[config.mk]
export PLATFORM = asap7
export DESIGN_NAME = cond_logic_flat
export DESIGN_NICKNAME = d
export VERILOG_FILES = /design/src/rtl/arm_pkg.sv /design/src/rtl/cond_logic_if.sv /design/src/rtl/cond_check.sv /design/src/rtl/cond_logic.sv /design/src/flat_wrapper.sv
export SDC_FILE = /design/constraint.sdc
export NUM_CORES = 1
export LEC_CHECK = 0
export ABC_AREA = 1
export BUFFER_PORTS_ARGS = -buffer_cell BUFx2_ASAP7_75t_R
export CELL_PAD_IN_SITES_DETAIL_PLACEMENT = 0
export CELL_PAD_IN_SITES_GLOBAL_PLACEMENT = 2
export CORE_MARGIN = 2.5
export CORE_UTILIZATION = 24
export CORNER = BC
export CTS_CLUSTER_DIAMETER = 25
export DETAILED_ROUTE_END_ITERATION = 6
export PLACE_DENSITY_LB_ADDON = 0.1
export SETUP_SLACK_MARGIN = 2.0
export SYNTH_ARGS = -nofsm -noshare
export SYNTH_HDL_FRONTEND = slang
export SYNTH_SLANG_ARGS = --single-unit
[constraint.sdc]
# times in ps, capacitances in fF
create_clock -name clk -period 130 [get_ports clk]
set_input_delay 19.5 -clock clk [delete_from_list [all_inputs] [get_ports clk]]
set_output_delay 19.5 -clock clk [all_outputs]
set_load 1 [all_outputs]
[src/rtl/arm_pkg.sv]
// Shared ARM condition-code encodings and NZCV flag bit positions.
package arm_pkg;

    typedef enum logic [3:0] {
        COND_EQ = 4'b0000,
        COND_NE = 4'b0001,
        COND_CS = 4'b0010,
        COND_CC = 4'b0011,
        COND_MI = 4'b0100,
        COND_PL = 4'b0101,
        COND_VS = 4'b0110,
        COND_VC = 4'b0111,
        COND_HI = 4'b1000,
        COND_LS = 4'b1001,
        COND_GE = 4'b1010,
        COND_LT = 4'b1011,
        COND_GT = 4'b1100,
        COND_LE = 4'b1101,
        COND_AL = 4'b1110,
        COND_NV = 4'b1111
    } cond_e;

    localparam int FLAG_N = 3;
    localparam int FLAG_Z = 2;
    localparam int FLAG_C = 1;
    localparam int FLAG_V = 0;

endpackage

[src/rtl/cond_logic_if.sv]
// Controller <-> conditional-execution unit signal bundle.
interface cond_logic_if;
    logic [3:0] Cond;
    logic [3:0] ALUFlags;
    logic [1:0] FlagW;
    logic       CondLatch;
    logic       PCS;
    logic       NextPC;
    logic       RegW;
    logic       MemW;
    logic       PCWrite;
    logic       RegWrite;
    logic       MemWrite;
    logic [3:0] Flags;
    logic       CondEx;

    modport master (
        output Cond, ALUFlags, FlagW, CondLatch, PCS, NextPC, RegW, MemW,
        input  PCWrite, RegWrite, MemWrite, Flags, CondEx
    );

    modport slave (
        input  Cond, ALUFlags, FlagW, CondLatch, PCS, NextPC, RegW, MemW,
        output PCWrite, RegWrite, MemWrite, Flags, CondEx
    );
endinterface

[src/rtl/cond_check.sv]
// Combinational ARM condition decoder over the stored NZCV flags.
module cond_check
    import arm_pkg::*;
#(
    parameter bit NV_IS_ALWAYS = 1'b0
) (
    input  logic [3:0] Cond,
    input  logic [3:0] Flags,
    output logic       CondEx_comb
);
    logic n, z, c, v;

    assign n = Flags[FLAG_N];
    assign z = Flags[FLAG_Z];
    assign c = Flags[FLAG_C];
    assign v = Flags[FLAG_V];

    always_comb begin
        CondEx_comb = 1'b0;
        case (cond_e'(Cond))
            COND_EQ: CondEx_comb = z;
            COND_NE: CondEx_comb = ~z;
            COND_CS: CondEx_comb = c;
            COND_CC: CondEx_comb = ~c;
            COND_MI: CondEx_comb = n;
            COND_PL: CondEx_comb = ~n;
            COND_VS: CondEx_comb = v;
            COND_VC: CondEx_comb = ~v;
            COND_HI: CondEx_comb = c & ~z;
            COND_LS: CondEx_comb = ~c | z;
            COND_GE: CondEx_comb = ~(n ^ v);
            COND_LT: CondEx_comb = n ^ v;
            COND_GT: CondEx_comb = ~z & ~(n ^ v);
            COND_LE: CondEx_comb = z | (n ^ v);
            COND_AL: CondEx_comb = 1'b1;
            COND_NV: CondEx_comb = NV_IS_ALWAYS;
            default: CondEx_comb = 1'b0;
        endcase
    end
endmodule

[src/rtl/cond_logic.sv]
// Conditional-execution unit: stored NZCV flags, latched condition result and
// write-enable gating for a multicycle ARM controller.
module cond_logic
    import arm_pkg::*;
#(
    parameter logic [3:0] RESET_FLAGS  = 4'b0000,
    parameter bit         NV_IS_ALWAYS = 1'b0
) (
    input  logic         clk,
    input  logic         reset,
    cond_logic_if.slave  bus
);
    logic [3:0] flags_q, flags_d;
    logic       cond_ex_q, cond_ex_d;
    logic       cond_ex_comb;

    // Decoder sees the stored flags, so a same-cycle flag write cannot affect it.
    cond_check #(
        .NV_IS_ALWAYS (NV_IS_ALWAYS)
    ) u_cond_check (
        .Cond        (bus.Cond),
        .Flags       (flags_q),
        .CondEx_comb (cond_ex_comb)
    );

    always_comb begin
        flags_d = flags_q;
        if (cond_ex_q && bus.FlagW[1]) begin
            flags_d[FLAG_N] = bus.ALUFlags[FLAG_N];
            flags_d[FLAG_Z] = bus.ALUFlags[FLAG_Z];
        end
        if (cond_ex_q && bus.FlagW[0]) begin
            flags_d[FLAG_C] = bus.ALUFlags[FLAG_C];
            flags_d[FLAG_V] = bus.ALUFlags[FLAG_V];
        end
    end

    always_comb begin
        cond_ex_d = cond_ex_q;
        if (bus.CondLatch) begin
            cond_ex_d = cond_ex_comb;
        end
    end

    always_ff @(posedge clk) begin
        if (reset) begin
            flags_q   <= RESET_FLAGS;
            cond_ex_q <= 1'b0;
        end else begin
            flags_q   <= flags_d;
            cond_ex_q <= cond_ex_d;
        end
    end

    assign bus.Flags    = flags_q;
    assign bus.CondEx   = cond_ex_q;
    assign bus.RegWrite = bus.RegW & cond_ex_q;
    assign bus.MemWrite = bus.MemW & cond_ex_q;
    assign bus.PCWrite  = (bus.PCS & cond_ex_q) | bus.NextPC;
endmodule

[src/flat_wrapper.sv]
// flat-port wrapper written by rule: the top's interface ports become plain ports
module cond_logic_flat import arm_pkg::*;
#(
    parameter logic [3:0] RESET_FLAGS  = 4'b0000,
    parameter bit         NV_IS_ALWAYS = 1'b0
)
  (clk, reset, bus_Cond, bus_ALUFlags, bus_FlagW, bus_CondLatch, bus_PCS, bus_NextPC, bus_RegW, bus_MemW, bus_PCWrite, bus_RegWrite, bus_MemWrite, bus_Flags, bus_CondEx);
  cond_logic_if bus_i ();
  input  logic clk;
  input  logic reset;
  input wire logic [$bits(bus_i.Cond)-1:0] bus_Cond;
  input wire logic [$bits(bus_i.ALUFlags)-1:0] bus_ALUFlags;
  input wire logic [$bits(bus_i.FlagW)-1:0] bus_FlagW;
  input wire logic [$bits(bus_i.CondLatch)-1:0] bus_CondLatch;
  input wire logic [$bits(bus_i.PCS)-1:0] bus_PCS;
  input wire logic [$bits(bus_i.NextPC)-1:0] bus_NextPC;
  input wire logic [$bits(bus_i.RegW)-1:0] bus_RegW;
  input wire logic [$bits(bus_i.MemW)-1:0] bus_MemW;
  output wire logic [$bits(bus_i.PCWrite)-1:0] bus_PCWrite;
  output wire logic [$bits(bus_i.RegWrite)-1:0] bus_RegWrite;
  output wire logic [$bits(bus_i.MemWrite)-1:0] bus_MemWrite;
  output wire logic [$bits(bus_i.Flags)-1:0] bus_Flags;
  output wire logic [$bits(bus_i.CondEx)-1:0] bus_CondEx;
  assign bus_i.Cond = bus_Cond;
  assign bus_i.ALUFlags = bus_ALUFlags;
  assign bus_i.FlagW = bus_FlagW;
  assign bus_i.CondLatch = bus_CondLatch;
  assign bus_i.PCS = bus_PCS;
  assign bus_i.NextPC = bus_NextPC;
  assign bus_i.RegW = bus_RegW;
  assign bus_i.MemW = bus_MemW;
  assign bus_PCWrite = bus_i.PCWrite;
  assign bus_RegWrite = bus_i.RegWrite;
  assign bus_MemWrite = bus_i.MemWrite;
  assign bus_Flags = bus_i.Flags;
  assign bus_CondEx = bus_i.CondEx;
  cond_logic #(.RESET_FLAGS(RESET_FLAGS), .NV_IS_ALWAYS(NV_IS_ALWAYS)) u_core (.clk(clk), .reset(reset), .bus(bus_i));
endmodule
# Word level (Yosys, flattened, before mapping)
# Cells that the tools add are included.
# W data, S select, Z words.
[word_totals]
output_inout_bits = 8
regBits = 5
input_bits = 17
[op_classes]
n_mux = 1
bitwise_logic = 14
reduce_logical = 3
eq_ne = 15
[ops]
columns = ["operator", "n"]
rows = [
  ["$eq A4 B4 Y1 const B", 8],
  ["$eq A4 B3 Y1 const B", 4],
  ["$pmux W1 S16", 1],
  ["$eq A4 B2 Y1 const B", 2],
  ["$and A1 B1 Y1", 5],
  ["$not A1 Y1", 5],
  ["$eq A4 B1 Y1 const B", 1],
  ["$logic_not A4 Y1", 1],
  ["$or A1 B1 Y1", 3],
  ["$logic_and A1 B1 Y1", 2],
  ["$xor A1 B1 Y1", 1],
]

# Longest topological paths before layout
# Gate-level depths: netlist (run 1).
[logic_depth]
ltp_word = 4
mapped_depth = 8
ltp_nobuf = 8

# Modules after synthesis
# A second synthesis (run 1) with hierarchy kept.
[unflattened]
hier_cells = 83
hier_area_um2 = 9.346
[by_module_without_submodules]
columns = ["module", "seq_area_each_um2", "cells_each", "instances", "area_per_inst_um2"]
rows = [
  ["cond_check", 0.000, 50, 1, 4.928],
  ["cond_logic", 1.458, 33, 1, 4.418],
]

# Worst setup path after synthesis (run 1)
# OpenSTA, ideal clock, no wires.
[synth_path]
path_kind = "register to register"
from = "register u_core.flags_q[3] (netlist: u_core.bus.Flags[3])"
to = "register u_core.cond_ex_q (netlist: u_core.bus.CondEx)"
stages_incl_launch_ff = 7
setup_slack_ps = -8.5
period_less_slack_ps = 138.5
setup_time_ps = 15.1
path_buffers = 0
arrival_ps = 123.4
cell_sequence = "DFFHQNx1 XNOR2x1 NOR2x1 NOR2x1 AND2x2 OAI21x1 AOI21x1"
[synth_between]
elab_chain_cells = 4
[synth_lines]
columns = ["item", "line", "text"]
rows = [
  ["from (decl)", "cond_logic.sv:13", "logic [3:0] flags_q, flags_d;"],
  ["from (signal assigned)", "cond_logic.sv:50", "flags_q <= flags_d;"],
  ["$xor A1 B1 Y1", "n/a", ""],
  ["$not A1 Y1", "cond_check.sv:31, cond_check.sv:33", ""],
  ["$and A1 B1 Y1", "cond_check.sv:33", "COND_GT: CondEx_comb = ~z & ~(n ^ v);"],
  ["$pmux W1 S16 (*)", "cond_check.sv:20", "case (cond_e'(Cond))"],
  ["to (signal assigned)", "cond_logic.sv:51", "cond_ex_q <= cond_ex_d;"],
  ["to (decl)", "cond_logic.sv:14", "logic cond_ex_q, cond_ex_d;"],
]
# Every way passes the cells marked *; elsewhere a longest branch is shown, timed or not.
# A chain may end at the register's enable or synchronous reset.

# Final worst setup path (run 1)
[layout_path]
from = "register u_core.flags_q[0] (netlist: u_core.bus.Flags[0])"
to = "output bus_Flags[0]"
[layout_rtl]
columns = ["item", "line", "text"]
rows = [
  ["to (decl)", "flat_wrapper.sv:22", "output wire logic [$bits(bus_i.Flags)-1:0] bus_Flags;"],
]
# No word-level cell between the ends.

==> results of run 1 <==
## power breakdown
group | internal [mW] | switching [mW]
combinational | 0.0508 | 0.0453
sequential | 0.0646 | 0.00454
clock | 0.0403 | 0.0252
## area by class of cell
class | instances | area [sq um] | area share
Clock buffer | 4 | 0.292 | 0.0245
Inverter | 11 | 0.627 | 0.0526
Multi-Input combinational cell | 51 | 5.29 | 0.444
Sequential cell | 5 | 1.49 | 0.125
Tap cell | 38 | 1.11 | 0.0930
Timing Repair Buffer | 38 | 3.11 | 0.261
## placed cells by master, fill, tap and decap left out, types with 2 or more instances in the layout
cell / Yosys / layout
BUFx2: 0 / 27
BUFx3: 0 / 13
NOR2x1: 11 / 11
NAND2x1: 10 / 10
OAI21x1: 8 / 8
INVx2: 5 / 5
INVx1: 4 / 4
OA211x2: 4 / 4
AND2x2: 4 / 4
AND3x1: 3 / 3
DFFHQNx1: 5 / 3
AO21x1: 2 / 2
NAND2x2: 2 / 2
AOI21x1: 2 / 2
BUFx6f: 1 / 2
DFFHQNx2: 0 / 2
## routing by layer
| layer | track usage | vias to the layer above | wire length [um] |
|---|---|---|---|
| M7 | 0 | - | 0 |
| M6 | 0 | 0 | 0 |
| M5 | 0.0156 | 0 | 14 |
| M4 | 0.0169 | 14 | 24 |
| M3 | 0.0422 | 34 | 84 |
| M2 | 0.0455 | 315 | 79 |
| M1 | - | 296 | - |
## flip-flops by register name (all words and copies together), names as in the netlist
signal and flops:
u_core.bus.Flags 4, u_core.bus.CondEx 1
## timing repair
action	CTS	global route
resized for setup	1	1
setup endpoints to repair	6	3
gates cloned	0	0
setup buffers	3	1
pin swaps	3	1
## worst register-to-register path: stages, from the launching register on
cell      delay [ps]
DFFHQNx2          52
XOR2x2            32
NOR2x1             9
OAI21x1           12
OAI21x1           10
NOR2x1            10
AOI21x1            7
## metrics by stage
stage | instance area, sq um | hold WS, ps | util | power [mW] | std cells
floorplan | 7.55 | 22.0 | - | 0.125 | 68
global placement | 11.1 | 39.3 | 0.394 | 0.161 | 139
detailed placement | 11.1 | 38.9 | 0.394 | 0.161 | 139
CTS | 11.8 | 9.20 | 0.416 | 0.232 | 146
global route | 11.9 | 10.7 | 0.422 | 0.240 | 147
finish | 11.9 | 9.41 | 0.422 | 0.231 | 147
## worst paths after layout
path / start / endpoint / slack [ps] / cells after the start
worst max-delay path: u_core.bus.Flags[0] / bus_Flags[0] / -3 / 3
worst min-delay path: bus_CondLatch / u_core.bus.CondEx / 9 / 3
worst max register to register: u_core.bus.Flags[3] / u_core.bus.CondEx / -3 / 6
worst min register to register: u_core.bus.CondEx / u_core.bus.CondEx / 61 / 4
## cells by family after synthesis
kind of cell / after synthesis / share of synthesized area
AND/OR/NAND/NOR: 32 / 0.405
AO/OA/AOI/OAI: 17 / 0.254
buffers and inverters: 12 / 0.103
flip-flops: 5 / 0.194
XOR/XNOR: 2 / 0.0446
==> impl_metrics.toml, run 1 <==
[sta]
rsz0062_at_grt = "true"
relSlewSlack = 0.907
setup_viol = 2
fmax_ghz = 7.50
skew_ps = 1.33
period_share = 1.03
min_period_ps = 133
fin_setup_tns_ps = -6.32
finalHoldViolCount = 0
tightest_slew_ps = 29.7
slew_violations = 0
fin_ws_ps = -3.33

[yosys]
yosysTopAreaCell = "DFFHQNx1"
synth.distinct_cells = 20
synth_common_cells = "NOR2x1 (11), NAND2x1 (10), OAI21x1 (8)"
postSynthCellCount = 68
synth.top_cell.area_share = 0.194
synth.avg_cell_area_sq_um = 0.111
synthArstFlopShare = 0
synth_seq_cells = 5
synth_area_leaders = "DFFHQNx1 (19%), NOR2x1 (13%), OAI21x1 (12%), NAND2x1 (12%), OA211x2 (6.2%)"
synth-main-ff-cell = "DFFHQNx1"
synth.most_common_cell = "NOR2x1"
syn_nets = 85
synth-seq-area-share = 0.194
synthesis.area_sq_um = 7.52
ys_warn_count = 1

[drt]
drc = 0
viasPerCell = 4.48
vias = 659
post_drt_wl_per_cell_um = 1.37
drt-pass1-iter-count = 2
ant_nets = 0
drt-total-wl_um = 202
drtIter0Drc = 3

[power_and_ir_drop]
power_density_nw_per_um2 = 19400
p_leak_nw = 7.69
peakVddDrop_mv = 7.64

[setup_path]
crit_chain = "INVx2 > BUFx3 > BUFx6f"
arrival_ps = 114
crit_family = "flip-flops"
path_class = "flop to output port"
startpoint_type = "flop"
max_stage_delay_ps = 50
crit_path_end_kind = "output port"
slowest_stage = "DFFHQNx2"
cp_max_fo = 4
required_ps = 111
path_buf_inv = 3

[global_route]
overflow = 0
grt_pass1_vias = 680
track_usage = 0.0242
grt_max_degree = 6
grt_pass1_wl_um = 332

[placement]
portBuffers = 24
post-dp-hpwl_um = 186
place.gp.congestion = 0.452
pre_cts_ws_ps = -9.03

[die]
core-area_sq_um = 28.3
rows = 19
ios = 25
die_w_um = 10.6
die_y_um = 10.6
die_area_sq_um = 112
start_util = 0.266

[cts]
htreeDepth = 1
cts_made_buffers = 3
clk_latency_ps = 27
path_clk_slew_ps = 10
cts_tree = "done"
root_buffer = "BUFx2"
cts_buffer_depth = 2
cts_hold_buf = 0
clkSinkCount = 5

[layout]
drive_above_1_share = 0.587
fillers = 171
diodes = 0
fin_nets = 127
syn_to_final_growth_pct = 58.3

[outcome]
violations = "negative setup slack"
outcome = "finished with violations"

[flow_run]
drv_cap = 0

[hold_path]
worstHoldPathType = "primary input to flop"
(Power assumes the default switching activity.)
==> inputs of run 2 (changes only) <==
Settings changed: CELL_PAD_IN_SITES_GLOBAL_PLACEMENT 2 to 1, CORE_UTILIZATION 24 to 31.
==> run 2 against run 1 <==
Against the previous run: the flow still finishes with violations (negative setup slack); design area shrank 1.7%; core utilization grew 10 points; fmax shrank 1.6%; sequential share of layout area grew 0.22 points; clock-buffer cell count is the same; global-route usage grew 0.12 points; clock power shrank 2%; die area shrank 12%; hold slack gained 0.50 ps; clock skew shrank 0.34 ps; non-clock buffer count shrank 2; combinational power shrank 0.9%; critical path type is now flop to flop; critical endpoint is now u_core.bus.CondEx; highest routed layer unchanged.
==> impl_metrics.toml, run 2 (same netlist as run 1, synthesis figures left out) <==
[drt]
wl_m4_um = 26
drt-total-wl_um = 196
vias = 640
drt-pass1-iter-count = 2
drtIter0Drc = 7
m2Wirelength_um = 79
drc = 0
wl_m3_um = 76
ant_nets = 0
post_drt_wl_per_cell_um = 1.39
viasPerCell = 4.54

[sta]
fin_ws_ps = -5.53
slew_violations = 0
rsz0062_at_grt = "true"
setup_viol = 2
fmax_ghz = 7.38
finalHoldViolCount = 0
min_period_ps = 136
period_share = 1.04
skew_ps = 0.991
relSlewSlack = 0.907
tightest_slew_ps = 29.9

[setup_path]
path_class = "flop to flop"
max_stage_delay_ps = 51
crit_path_end_kind = "flop"
startpoint_type = "flop"
path_buf_inv = 0
slowest_stage = "DFFHQNx2"
crit_chain = "XOR2x2 > NOR2x1 > OAI21x1 > OAI21x1 > NOR2x1 > AOI21x1"
required_ps = 152
crit_family = "flip-flops"
cp_max_fo = 5
arrival_ps = 158

[die]
rows = 17
die_w_um = 9.93
die_y_um = 9.93
die_area_sq_um = 98.5
ios = 25
start_util = 0.337
core-area_sq_um = 22.3

[global_route]
grt_max_degree = 6
overflow = 0
grt_pass1_vias = 648
track_usage = 0.0254
grt_pass1_wl_um = 308

[hold_path]
worstHoldPathType = "primary input to flop"

[cts]
cts_made_buffers = 3
path_clk_slew_ps = 9
root_buffer = "BUFx2"
cts_buffer_depth = 2
clkSinkCount = 5
htreeDepth = 1
clk_latency_ps = 26
cts_tree = "done"

[placement]
post-dp-hpwl_um = 176
portBuffers = 24
place.gp.congestion = 0.463

[layout]
diodes = 0
drive_above_1_share = 0.589
utilization = 0.525
fin_nets = 125
final_common_cell = "BUFx2"
final_cell_mix = "BUFx2 (26), NOR2x1 (11), BUFx3 (11), NAND2x1 (10), OAI21x1 (8)"
syn_to_final_growth_pct = 55.6
largest_reg_flops = 4

[power_and_ir_drop]
power_density_nw_per_um2 = 19600
p_leak_nw = 7.68
p_total_uw = 229
peakVddDrop_mv = 5.47

[outcome]
violations = "negative setup slack"
outcome = "finished with violations"

[flow_run]
drv_cap = 0
==> run 2: worst paths after layout <==
check | endpoint | depth (start not counted) | slack, ps | start
worst min register to register | u_core.bus.CondEx | 4 | 61 | u_core.bus.CondEx
worst max register to register | u_core.bus.CondEx | 6 | -6 | u_core.bus.Flags[3]
worst min-delay path | u_core.bus.CondEx | 3 | 10 | bus_CondLatch
worst max-delay path | u_core.bus.CondEx | 6 | -6 | u_core.bus.Flags[3]
==> run 2: routing by layer <==
layer	up-vias	share of wire	global-route usage
M3	36	0.39	0.0412
M6	0	0	0
M7	-	0	0
M1	292	-	-
M2	302	0.40	0.0476
M5	0	0.071	0.0165
M4	10	0.13	0.0217
==> run 2: through the flow <==
step	instance area (sq um)	TNS (ps)	instances	hold slack, ps	setup slack [ps]
after global routing	11.7	-16.9	141	10.9	-9.51
after floorplan	7.55	-5.09	68	22.0	-5.09
after detailed placement	11.0	-9.17	134	38.2	-9.17
after CTS	11.7	-9.15	141	9.85	-5.30
after global placement	11.0	-8.57	134	38.1	-8.57
final	11.7	-9.21	141	9.91	-5.53
==> run 2: layout make-up <==
| type | count | area [sq um] |
|---|---|---|
| repair buffers | 36 | 3.00 |
| fillers | 138 | 10.6 |
| flip-flops and latches | 5 | 1.49 |
| well taps | 34 | 0.991 |
| multi-input cells | 51 | 5.29 |
| inverters | 11 | 0.642 |
| clock buffers | 4 | 0.292 |
==> run 2: worst register-to-register path, stage delays in order (launching register included) <==
cell and delay [ps]:
DFFHQNx2 51, XOR2x2 32, NOR2x1 9, OAI21x1 12, OAI21x1 10, NOR2x1 10, AOI21x1 7
==> run 2: power by group <==
part           leakage (nW)  total [mW]  switching, mW  internal (mW)
Sequential            0.901      0.0697        0.00501         0.0647
Combinational          6.60      0.0952         0.0450         0.0502
Clock                 0.174      0.0645         0.0242         0.0403
Total                  7.68       0.229         0.0743          0.155
==> run 2: what timing repair did <==
| item | in CTS | in global routing |
|---|---|---|
| hold buffers | 0 | 0 |
| gates cloned | 0 | 0 |
| resized for setup | 3 | 1 |
| endpoints found under the setup margin | 6 | 3 |
| setup buffers | 3 | 0 |
==> inputs of run 3 (changes only) <==
Settings changed: ABC_AREA 1 to not set, CORE_UTILIZATION 31 to 30.
==> run 3 against run 2 <==
Against the previous run: the flow still finishes with violations (negative setup slack); sequential share of layout area shrank 0.20 points; non-clock buffer count grew 4; global-route usage grew 0.32 points; critical path depth shrank 1; worst setup slack lost 21 ps; wire length grew 16%; final cell count is the same; combinational power grew 24%; critical path type unchanged; largest cell class unchanged.
==> impl_metrics.toml, run 3 <==
[outcome]
outcome = "finished with violations"
violations = "negative setup slack"

[sta]
min_period_ps = 157
relSlewSlack = 0.918
slew_violations = 0
period_share = 1.21
skew_ps = 1.23
tightest_slew_ps = 26.2
fmax_ghz = 6.38
fin_setup_tns_ps = -45.6
fin_ws_ps = -26.7
finalHoldViolCount = 0
rsz0062_at_grt = "true"
setup_viol = 6

[cts]
cts_hold_buf = 0
cts_made_buffers = 3
cts_buffer_depth = 2
htreeDepth = 1
clk_latency_ps = 27
cts_tree = "done"
root_buffer = "BUFx2"
clkSinkCount = 5
path_clk_slew_ps = 10

[drt]
m2Wirelength_um = 68
drtIter0Drc = 19
viasPerCell = 5.11
vias = 721
wl_m4_um = 28
drc = 0
drt-pass1-iter-count = 2
drt-total-wl_um = 228
wl_m3_um = 108
post_drt_wl_per_cell_um = 1.62
ant_nets = 0

[placement]
post-dp-hpwl_um = 191
dp_cells = 133
place.gp.congestion = 0.460
portBuffers = 24

[setup_path]
regToRegStartpoint = "u_core.bus.Flags[0]"
endpoint = "u_core.bus.CondEx"
startpoint_type = "flop"
cp_max_fo = 4
reg2reg_to = "u_core.bus.CondEx"
crit_chain = "XNOR2x1 > AND5x1 > OR5x1 > AO32x1 > AO21x2"
arrival_ps = 181
slowest_stage = "DFFHQNx2"
critPathLaunch = "u_core.bus.Flags[0]"
crit_path_end_kind = "flop"
required_ps = 154
reg2reg_depth = 5
path_class = "flop to flop"
max_stage_delay_ps = 49
rrSetupSlack_ps = -27

[yosys]
synth_area_leaders = "DFFHQNx1 (20%), AO21x1 (11%), AND2x2 (7.3%), OA211x2 (6.5%), AND3x1 (6.0%)"
ys_warn_count = 1
synth_common_cells = "AO21x1 (9), INVx1 (9), AND2x2 (6)"
synth_seq_cells = 5
synth.distinct_cells = 23
synth-main-ff-cell = "DFFHQNx1"
synthesis.area_sq_um = 7.23
synthArstFlopShare = 0
synth.avg_cell_area_sq_um = 0.106
synth-seq-area-share = 0.202
syn_nets = 85
postSynthCellCount = 68
yosysTopAreaCell = "DFFHQNx1"
synth.top_cell.area_share = 0.202

[layout]
syn_to_final_growth_pct = 66.1
regArea_sq_um = 1.50
multi_input_area_sq_um = 4.90
fillers = 134
final_cell_mix = "BUFx2 (21), BUFx3 (15), AO21x1 (9), BUFx6f (8)"
drive_above_1_share = 0.636
utilization = 0.539
diodes = 0
final_common_cell = "BUFx2"
largest_reg_flops = 4
fin_nets = 125
fin_cells = 141

[power_and_ir_drop]
p_total_uw = 257
p_leak_nw = 8.48
peakVddDrop_mv = 6.81
power_density_nw_per_um2 = 21400

[die]
rows = 17
die_area_sq_um = 98.2
start_util = 0.324
ios = 25
die_w_um = 9.91
die_y_um = 9.91
core-area_sq_um = 22.3

[global_route]
grt_pass1_wl_um = 352
overflow = 0
track_usage = 0.0286
grt_max_degree = 10
grt_pass1_vias = 772

[flow_run]
drv_cap = 0

[hold_path]
worstHoldPathType = "primary input to flop"
==> run 3: changes by cell type after synthesis, moves of 5 or more <==
cell,before,now
INVx1,4,9
OAI21x1,8,0
AO21x1,2,9
NOR2x1,11,3
NAND2x1,10,4
==> run 3: timing repair <==
action / CTS / global route
resized for setup: 14 / 11
setup buffers: 3 / 3
hold endpoints to repair: 0 / 0
setup endpoints to repair: 9 / 10
pin swaps: 6 / 1
==> run 3: kinds of logic (layout without fill, tap and decap cells) <==
| kind of cell | count (synthesis) | after routing | share of synthesized area |
|---|---|---|---|
| buffers and inverters | 16 | 55 | 0.137 |
| xor gates and xnor gates | 2 | 2 | 0.0464 |
| DFF | 5 | 5 | 0.202 |
| AOI/OAI and AO/OA | 18 | 18 | 0.270 |
| and+or+nand+nor | 27 | 27 | 0.345 |
==> run 3: through the flow <==
step           hold slack (ps)  worst slack (ps)  instance area [sq um]
2_1_floorplan             30.6             -29.6                   7.25
3_3_place_gp              42.4             -28.9                   10.6
3_5_place_dp              42.3             -30.9                   10.6
4_1_cts                   12.5             -27.0                   11.6
5_1_grt                   12.5             -29.4                   12.0
6_report                  12.9             -26.7                   12.0
==> run 3: how the worst min path moves through the flow <==
stage	startpoint	endpoint	slack, ps	cells after the start
after floorplan	bus_ALUFlags[1]	u_core.bus.Flags[1]	31	1
after global placement	bus_ALUFlags[1]	u_core.bus.Flags[1]	42	2
after detailed placement	bus_ALUFlags[1]	u_core.bus.Flags[1]	42	2
after CTS	bus_ALUFlags[1]	u_core.bus.Flags[1]	12	2
after global routing	bus_ALUFlags[1]	u_core.bus.Flags[1]	13	2
final	bus_ALUFlags[1]	u_core.bus.Flags[1]	13	2
==> run 3: worst max-delay path, delay by kind of cell (launching register included) <==
family                    cells  cell delay, ps
xor gates and xnor gates      1              18
DFF                           1              49
AOI/OAI and AO/OA             2              40
and+or+nand+nor               2              46
==> run 3: power breakdown <==
part / internal (mW) / leakage, nW / switching (mW)
clock: 0.0404 / 0.174 / 0.0271
sequential: 0.0664 / 0.943 / 0.00567
combinational: 0.0727 / 7.37 / 0.0450
==> run 3: routing by layer <==
metal | vias to the layer above | share of wire | track usage
M1 | 314 | - | -
M2 | 349 | 0.30 | 0.0455
M3 | 41 | 0.47 | 0.0525
M4 | 17 | 0.12 | 0.0270
M5 | 0 | 0.10 | 0.0173
M6 | 0 | 0 | 0
M7 | - | 0 | 0
==> run 3: cell type report <==
type / instances / share of cell area
Tap cell: 34 / 0.0825
Inverter: 11 / 0.0510
Sequential cell: 5 / 0.125
Clock buffer: 4 / 0.0243
Multi-Input combinational cell: 47 / 0.408
Timing Repair Buffer: 40 / 0.309
